**src/rtl/mem_access_unit.sv**
```systemverilog
// MEM stage: word loads/stores over a req/ack data port, pipeline stall
// while a transfer is outstanding, and the MEM/WB pipeline register.
module mem_access_unit #(
  parameter int unsigned TIMEOUT = 15
) (
  input  logic        clk,
  input  logic        rst_n,
  input  logic [31:0] alu_result_mem,
  input  logic [31:0] write_data_mem,
  input  logic [4:0]  write_reg_addr_mem,
  input  logic        ctrl_MemToReg_mem,
  input  logic        ctrl_RegWrite_mem,
  input  logic        ctrl_MemRead_mem,
  input  logic        ctrl_MemWrite_mem,
  output logic        dmem_req,
  output logic        dmem_we,
  output logic [31:0] dmem_addr,
  output logic [31:0] dmem_wdata,
  input  logic [31:0] dmem_rdata,
  input  logic        dmem_ack,
  output logic        stall_mem,
  output logic [31:0] read_data_wb,
  output logic [31:0] alu_result_wb,
  output logic [4:0]  write_reg_addr_wb,
  output logic        ctrl_MemToReg_wb,
  output logic        ctrl_RegWrite_wb,
  output logic        exc_misaligned,
  output logic        exc_timeout
);

  typedef enum logic {IDLE, BUSY} state_e;

  localparam logic [7:0] CNT_MAX = 8'(TIMEOUT - 1);

  state_e      state_q, state_d;
  logic [7:0]  cnt_q, cnt_d;
  logic        req_q, req_d;
  logic        we_q, we_d;
  logic [31:0] addr_q, addr_d;
  logic [31:0] wdata_q, wdata_d;
  logic [31:0] rd_q, rd_d;
  logic [31:0] alu_q, alu_d;
  logic [4:0]  wra_q, wra_d;
  logic        m2r_q, m2r_d;
  logic        rw_q, rw_d;
  logic        emis_q, emis_d;
  logic        eto_q, eto_d;
  logic        stall_c;
  logic        mem_op;
  logic        aligned;

  assign mem_op  = ctrl_MemRead_mem | ctrl_MemWrite_mem;
  assign aligned = (alu_result_mem[1:0] == 2'b00);

  always_comb begin
    state_d = state_q;
    cnt_d   = cnt_q;
    req_d   = req_q;
    we_d    = we_q;
    addr_d  = addr_q;
    wdata_d = wdata_q;
    rd_d    = rd_q;
    alu_d   = alu_q;
    wra_d   = wra_q;
    m2r_d   = m2r_q;
    rw_d    = rw_q;
    emis_d  = 1'b0;
    eto_d   = 1'b0;
    stall_c = 1'b0;
    case (state_q)
      IDLE: begin
        if (!mem_op) begin
          alu_d = alu_result_mem;
          wra_d = write_reg_addr_mem;
          m2r_d = ctrl_MemToReg_mem;
          rw_d  = ctrl_RegWrite_mem;
        end else if (!aligned) begin
          alu_d  = alu_result_mem;
          wra_d  = write_reg_addr_mem;
          m2r_d  = 1'b0;
          rw_d   = 1'b0;
          emis_d = 1'b1;
        end else begin
          stall_c = 1'b1;
          req_d   = 1'b1;
          we_d    = ctrl_MemWrite_mem;
          addr_d  = {alu_result_mem[31:2], 2'b00};
          wdata_d = write_data_mem;
          m2r_d   = 1'b0;
          rw_d    = 1'b0;
          cnt_d   = 8'd0;
          state_d = BUSY;
        end
      end
      BUSY: begin
        // ack beats the timeout when both land in the same cycle
        if (dmem_ack) begin
          alu_d   = alu_result_mem;
          wra_d   = write_reg_addr_mem;
          m2r_d   = ctrl_MemToReg_mem;
          rw_d    = ctrl_RegWrite_mem;
          if (!we_q) rd_d = dmem_rdata;
          req_d   = 1'b0;
          state_d = IDLE;
        end else if (cnt_q == CNT_MAX) begin
          wra_d   = write_reg_addr_mem;
          m2r_d   = 1'b0;
          rw_d    = 1'b0;
          eto_d   = 1'b1;
          req_d   = 1'b0;
          state_d = IDLE;
        end else begin
          stall_c = 1'b1;
          cnt_d   = cnt_q + 8'd1;
          m2r_d   = 1'b0;
          rw_d    = 1'b0;
        end
      end
      default: state_d = IDLE;
    endcase
  end

  always_ff @(posedge clk or negedge rst_n) begin
    if (!rst_n) begin
      state_q <= IDLE;
      cnt_q   <= 8'd0;
      req_q   <= 1'b0;
      we_q    <= 1'b0;
      addr_q  <= 32'd0;
      wdata_q <= 32'd0;
      rd_q    <= 32'd0;
      alu_q   <= 32'd0;
      wra_q   <= 5'd0;
      m2r_q   <= 1'b0;
      rw_q    <= 1'b0;
      emis_q  <= 1'b0;
      eto_q   <= 1'b0;
    end else begin
      state_q <= state_d;
      cnt_q   <= cnt_d;
      req_q   <= req_d;
      we_q    <= we_d;
      addr_q  <= addr_d;
      wdata_q <= wdata_d;
      rd_q    <= rd_d;
      alu_q   <= alu_d;
      wra_q   <= wra_d;
      m2r_q   <= m2r_d;
      rw_q    <= rw_d;
      emis_q  <= emis_d;
      eto_q   <= eto_d;
    end
  end

  // held low in reset so the stage never stalls the pipe while reset
  assign stall_mem         = rst_n & stall_c;
  assign dmem_req          = req_q;
  assign dmem_we           = we_q;
  assign dmem_addr         = addr_q;
  assign dmem_wdata        = wdata_q;
  assign read_data_wb      = rd_q;
  assign alu_result_wb     = alu_q;
  assign write_reg_addr_wb = wra_q;
  assign ctrl_MemToReg_wb  = m2r_q;
  assign ctrl_RegWrite_wb  = rw_q;
  assign exc_misaligned    = emis_q;
  assign exc_timeout       = eto_q;

endmodule
```
**config.mk**
```make
export PLATFORM = asap7
export DESIGN_NAME = mem_access_unit
export DESIGN_NICKNAME = d
export VERILOG_FILES = /design/src/rtl/mem_access_unit.sv
export SDC_FILE = /design/constraint.sdc
export NUM_CORES = 1
export LEC_CHECK = 0
export BUFFER_PORTS_ARGS = -buffer_cell BUFx2_ASAP7_75t_R
export CAP_MARGIN = 5
export CORE_MARGIN = 2
export CORE_UTILIZATION = 46
export CORNER = BC
export DETAILED_ROUTE_END_ITERATION = 8
export HOLD_SLACK_MARGIN = 15.0
export PLACE_DENSITY = 0.74
export REMOVE_ABC_BUFFERS = 1
export SLEW_MARGIN = 20
export SYNTH_ARGS = -nofsm -noshare
export SYNTH_HDL_FRONTEND = slang
export SYNTH_SLANG_ARGS = --single-unit
```
**constraint.sdc**
```tcl
# times in ps, capacitances in fF
create_clock -name clk -period 210 [get_ports clk]
set_input_delay 21 -clock clk [delete_from_list [all_inputs] [get_ports clk]]
set_output_delay 21 -clock clk [all_outputs]
set_load 2 [all_outputs]
```
==> results of run 1 <==
==> layout by cell type (no fill, tap or decap), types with 16 or more instances in the layout <==
cell type and n:
BUFx2 663, DFFASRHQNx1 146, TIEHIx1 146, INVx1 143
AO21x1 131, AND3x1 101, NOR2x1 34, BUFx3 23
BUFx10 16
==> worst min-delay path: stages <==
cell and delay, ps:
BUFx2 10, BUFx2 12, BUFx2 12, AND3x1 10, BUFx2 12, AO21x1 13
==> layout make-up <==
cell class	count	area [sq um]
Clock buffer	23	4.374
Clock inverter	7	0.5978
Fill cell	800	42.98
Inverter	143	6.255
Multi-Input combinational cell	313	28.58
Sequential cell	146	55.35
Tap cell	104	3.033
Tie cell	148	6.474
Timing Repair Buffer	693	51.76
==> state kept, by name (all words and copies together), names as in the netlist <==
register,flops
alu_result_wb,32
dmem_wdata,32
read_data_wb,32
dmem_addr,30
cnt_q,8
write_reg_addr_wb,5
ctrl_MemToReg_wb,1
ctrl_RegWrite_wb,1
dmem_req,1
dmem_we,1
exc_misaligned,1
exc_timeout,1
state_q,1
==> per-layer routing <==
metal  GRT usage  vias up  part of all wire  wire (um)
M7             0        -                 0          0
M6             0        0                 0          0
M5       0.03420        0             0.044        147
M4       0.06939      143              0.17        574
M3        0.1947      997              0.50       1681
M2        0.2045     5061              0.29        964
M1             -     3522                 -          -
==> report_power, final <==
group          switching (mW)  leakage [nW]  total [mW]  internal [mW]
clock network           0.418          4.53        1.01          0.591
logic                   0.706          55.4        1.47          0.762
registers               0.127          16.7        1.33           1.20
==> cell usage after synthesis (all sizes together) <==
| master | count | share of area |
|---|---|---|
| OA21 | 4 | 0.0043 |
| OR3 | 5 | 0.0056 |
| OAI21 | 6 | 0.0074 |
| AO21 | 137 | 0.13 |
| OR5 | 1 | 0.0012 |
| NOR3 | 1 | 0.0017 |
| AOI21 | 1 | 0.0012 |
| TIELO | 1 | 0.00046 |
| DFFASRHQN | 146 | 0.59 |
| AND4 | 1 | 0.0011 |
| OR4 | 3 | 0.0034 |
| OR2 | 3 | 0.0040 |
| NOR2 | 34 | 0.032 |
| AND3 | 103 | 0.096 |
| BUF | 44 | 0.041 |
| AND5 | 2 | 0.0043 |
| OA211 | 1 | 0.0012 |
| AOI22 | 1 | 0.0015 |
| TIEHI | 1 | 0.00046 |
| NAND2 | 5 | 0.0059 |
| INV | 143 | 0.066 |
| AND2 | 5 | 0.0046 |
==> cells by family after synthesis <==
group	share of synthesized area
compound gates	0.1440
buf+inv	0.1078
flops	0.5879
simple gates	0.1594
other cells	0.0009292
==> per-stage QoR <==
step                setup slack (ps)    util  std cells
global route                  -14.94  0.7844       1577
CTS                           -8.286  0.7137       1390
finish                        -9.296  0.7844       1577
global placement               26.61  0.5992       1117
floorplan                     -153.7       -        750
detailed placement             24.56  0.5992       1117
==> timing repair <==
item / 4_1_cts / 5_1_grt
resized for setup: 1 / 6
endpoints found under the hold margin: 286 / 106
pin swaps: 3 / 3
hold buffers: 235 / 184
endpoints found under the setup margin: 1 / 19
setup buffers: 8 / 2
==> worst min-delay path by stage <==
stage | endpoint | slack (ps) | from | cells after the start
4_1_cts | alu_result_wb[4] | -21 | alu_result_mem[4] | 3
5_1_grt | write_reg_addr_wb[0] | 15 | write_reg_addr_mem[0] | 6
3_5_place_dp | dmem_wdata[22] | 26 | rst_n | 1
6_report | write_reg_addr_wb[0] | 17 | write_reg_addr_mem[0] | 6
2_1_floorplan | alu_result_wb[0] | 4 | rst_n | 0
3_3_place_gp | dmem_wdata[20] | 25 | rst_n | 1
==> flow_metrics.env, run 1 <==
export IMPL_cpPeakStageDelay_ps=47
export IMPL_path_buf_inv=1
export IMPL_finalSetupViolations=18
export IMPL_cp_end_kind="output port"
export IMPL_grt_max_degree=98
export IMPL_p_leak_nw=76.57
export IMPL_critPathMaxFanout=2
export IMPL_clock_skew_ps=3.153
export IMPL_syn_area_sq_um=94.14
export IMPL_startpoint_type="flop"
export IMPL_die_area_sq_um=335.1
export IMPL_cts_root_buf="BUFx4"
export IMPL_drive_above_1_share=0.5092
export IMPL_reg2reg_depth=6
export IMPL_drv_max_cap_violation_count=0
export IMPL_yosysWarnings=1
export IMPL_area_growth_pct=66.15
export IMPL_dp_hpwl_mm=1.849
export IMPL_die_h_um=18.31
export IMPL_stdcell_area_sq_um=156.4
export IMPL_yosysSeqAreaShare=0.5879
export IMPL_relSlewSlack=0.6213
export IMPL_post_route_period_util=1.044
export IMPL_worstPathRequired_ps=189
export IMPL_drt_initial_drc_count=238
export IMPL_ys_types=33
export IMPL_die_width_um=18.31
export IMPL_diodes=0
export IMPL_failed_checks="negative setup slack"
export IMPL_cts_sinks=146
export IMPL_ios=248
export IMPL_path_depth=5
export IMPL_postSynthCellCount=648
export IMPL_r2r_end="dmem_addr[18]"
export IMPL_clk_latency_ps=61
export IMPL_cts_path_max_buffers=2
export IMPL_ys_seq_elements=146
export IMPL_dpl_instance_area_sq_um=119.5
export IMPL_tns_ps=-38.95
export IMPL_max_freq_mhz=4560
export IMPL_worstMarginPinSlew_ps=121.2
export IMPL_peakVddDrop_uv=9486
export IMPL_critPathSlowestCell="DFFASRHQNx1"
export IMPL_drtAntennaViolNets=0
export IMPL_regToRegSetupSlack_ps=-4
export IMPL_min_path_type="in -> reg"
export IMPL_grt_pass1_vias=8065
export IMPL_coreArea_sq_um=199.4
export IMPL_fin_ws_ps=-9.296
export IMPL_cts_buffers=17
export IMPL_path_delay_family="simple AND/OR/NAND/NOR gates"
export IMPL_outcome="complete, but fails checks"
export IMPL_drv_slew=0
export IMPL_via_per_inst=6.166
export IMPL_finalHoldViolCount=0
export IMPL_globalRouteTotalUtil=0.1017
export IMPL_critical_path_startpoint="cnt_q[7]"
export IMPL_nNetsFinal=1570
export IMPL_wire_per_inst_um=2.135
export IMPL_crit_end="stall_mem"
export IMPL_syn_area_per_cell_sq_um=0.1453
export IMPL_hold_ws_ps=17.08
export IMPL_port_buffers=245
export IMPL_drcViolationCount=0
export IMPL_clk_pin_slew_ps=12
export IMPL_wl_mm=3.367
export IMPL_htreeDepth=4
export IMPL_finalWeightedCongestion=0.5710
export IMPL_dr_pass1_iters=4
export IMPL_fin_crit_ps=219.3
export IMPL_power_total_mw=3.806
export IMPL_cts_tree="built"
export IMPL_p_per_area_nw_per_um2=24330
export IMPL_grt_pass1_wl_mm=4.367
export IMPL_crit_chain="AND5x2 -> AO21x2 -> NAND2x2 -> AND2x2 -> BUFx3"
export IMPL_criticalPathCategory="reg -> out"
export IMPL_rsz0062_at_grt="yes"
export IMPL_start_util=0.4721
export IMPL_overflow=0
export IMPL_row_count=52
export IMPL_worstReg2RegStart="state_q"
export IMPL_vias=9723
export IMPL_critPathArrivalTime_ps=198
Note: power is estimated with default switching activity, not from simulation.
==> inputs of run 2 (changes only) <==
--- a/config.mk
+++ b/config.mk
@@ -12,7 +12,7 @@
 export CORNER = BC
 export DETAILED_ROUTE_END_ITERATION = 8
 export HOLD_SLACK_MARGIN = 15.0
-export PLACE_DENSITY = 0.74
+export PLACE_DENSITY_LB_ADDON = 0.05
 export REMOVE_ABC_BUFFERS = 1
 export SLEW_MARGIN = 20
 export SYNTH_ARGS = -nofsm -noshare
==> run 2 against run 1 <==
  * The run still ends with negative setup slack unresolved
  * Sequential power barely moved
  * Cell count rose by 1.1%
  * Hold slack got worse by 2.9 ps
  * Via count fell by 2.2%
  * Critical path type unchanged
==> flow_metrics.env, run 2 (synthesized netlist as in run 1, its figures left out) <==
export IMPL_clock_skew_ps=4.130
export IMPL_post_place_ws_ps=22.44
export IMPL_critPathArrivalTime_ps=203
export IMPL_drv_max_cap_violation_count=0
export IMPL_nNetsFinal=1585
export IMPL_peakVddDrop_uv=8913
export IMPL_path_delay_family="simple AND/OR/NAND/NOR gates"
export IMPL_post_route_period_util=1.065
export IMPL_outcome="complete, but fails checks"
export IMPL_coreArea_sq_um=199.4
export IMPL_worstMarginPinSlew_ps=146.8
export IMPL_grt_max_degree=64
export IMPL_clk_latency_ps=62
export IMPL_p_per_area_nw_per_um2=23700
export IMPL_final_common_cell="BUFx2"
export IMPL_crit_chain="BUFx3 -> OR2x6 -> AO21x2 -> NAND2x2 -> AND2x4 -> BUFx6f"
export IMPL_max_freq_mhz=4471
export IMPL_fin_cells=1594
export IMPL_cts_buffers=17
export IMPL_drive_above_1_share=0.5148
export IMPL_p_leak_nw=77.50
export IMPL_critPathSlowestCell="DFFASRHQNx1"
export IMPL_start_util=0.4721
export IMPL_cpPeakStageDelay_ps=43
export IMPL_finalWeightedCongestion=0.5414
export IMPL_cts_tree="built"
export IMPL_path_buf_inv=2
export IMPL_ios=248
export IMPL_place_inst=1122
export IMPL_dr_wl_m4_um=466
export IMPL_failed_checks="negative setup slack"
export IMPL_wl_m2_um=960
export IMPL_drcViolationCount=0
export IMPL_die_width_um=18.31
export IMPL_relSlewSlack=0.5411
export IMPL_port_buffers=245
export IMPL_cts_root_buf="BUFx4"
export IMPL_finalSetupViolations=9
export IMPL_drt_initial_drc_count=165
export IMPL_globalRouteTotalUtil=0.09800
export IMPL_critPathMaxFanout=2
export IMPL_final_cell_mix="BUFx2, DFFASRHQNx1, TIEHIx1, INVx1, AO21x1"
export IMPL_dr_pass1_iters=4
export IMPL_worstPathRequired_ps=189
export IMPL_overflow=0
export IMPL_diodes=0
export IMPL_min_path_type="in -> async"
export IMPL_dp_hpwl_mm=1.832
export IMPL_reg2reg_depth=6
export IMPL_grt_pass1_wl_mm=4.263
export IMPL_via_per_inst=5.964
export IMPL_die_area_sq_um=335.1
export IMPL_htreeDepth=4
export IMPL_cts_path_max_buffers=2
export IMPL_fin_ws_ps=-13.65
export IMPL_path_depth=6
export IMPL_wire_per_inst_um=1.914
export IMPL_criticalPathCategory="reg -> out"
export IMPL_area_growth_pct=67.23
export IMPL_cts_sinks=146
export IMPL_die_h_um=18.31
export IMPL_cp_end_kind="output port"
export IMPL_startpoint_type="flop"
export IMPL_wl_mm=3.051
export IMPL_rsz0062_at_grt="yes"
export IMPL_m3_length_mm=1.483
export IMPL_drtAntennaViolNets=0
export IMPL_vias=9507
export IMPL_finalHoldViolCount=0
export IMPL_fin_crit_ps=223.6
export IMPL_row_count=52
export IMPL_clk_pin_slew_ps=13
export IMPL_drv_slew=0
export IMPL_grt_pass1_vias=7944
[run 2: cell count changes in the layout (fill, tap and decap cells not counted), sizes merged]
cell	delta
BUF	+13
INV	+4
[run 2: layout make-up]
type	instances	area (sq um)
flip-flops and latches	146	55.35
repair buffers	708	52.84
fillers	886	41.96
multi-input cells	313	28.64
tie cells	148	6.474
inverters	143	6.255
clock buffers	21	3.922
well taps	104	3.033
clock inverters	11	0.9331
[run 2: timing repair]
action                                  CTS  global route
gates resized for setup                   1             2
pin swaps                                 1             1
setup buffers                             7             0
hold buffers                            236           197
endpoints found under the hold margin   284           106
endpoints found under the setup margin    1             3
[run 2: worst reg2reg max path: cells and delay by family (launching register included)]
kind / cells / stage delay, ps
and+or+nand+nor: 1 / 71
buffers and inverters: 3 / 52
DFF: 1 / 43
AOI/OAI and AO/OA: 2 / 36
[run 2: power by group]
part | leakage [nW] | switching [mW] | internal (mW)
Sequential | 16.7 | 0.123 | 1.20
Clock | 4.36 | 0.438 | 0.544
Combinational | 56.5 | 0.674 | 0.751
[run 2: path summary, 6_finish.rpt]
| kind | from | end | slack (ps) |
|---|---|---|---|
| setup reg to reg | state_q | dmem_wdata[28] | -6 |
| hold / removal | rst_n | cnt_q[5] | 14 |
| setup / recovery | state_q | stall_mem | -14 |
| max in group asynchronous | rst_n | alu_result_wb[1] | 123 |
| min in group clk | alu_result_mem[24] | dmem_addr[24] | 17 |
| hold reg to reg | dmem_req | dmem_req | 41 |
[run 2: routing by layer]
metal  part of all wire  vias to the layer above  GRT usage
M7                    0                        -          0
M6                    0                        0          0
M5                0.046                        0    0.03716
M4                 0.15                      156    0.06030
M3                 0.49                      852     0.1842
M2                 0.31                     4945     0.2033
M1                    -                     3554          -
[run 2: through the flow]
step	power, mW	TNS (ps)	instance area, sq um	util	hold WS, ps
after global routing	3.843	-23.03	157.4	0.7896	14.91
after global placement	2.430	0	120.3	0.6032	28.91
after detailed placement	2.436	0	120.3	0.6032	28.68
final	3.732	-34.24	157.4	0.7896	14.15
after floorplan	1.999	-16232	96.64	-	4.097
after CTS	3.618	-14.34	143.0	0.7169	-21.20
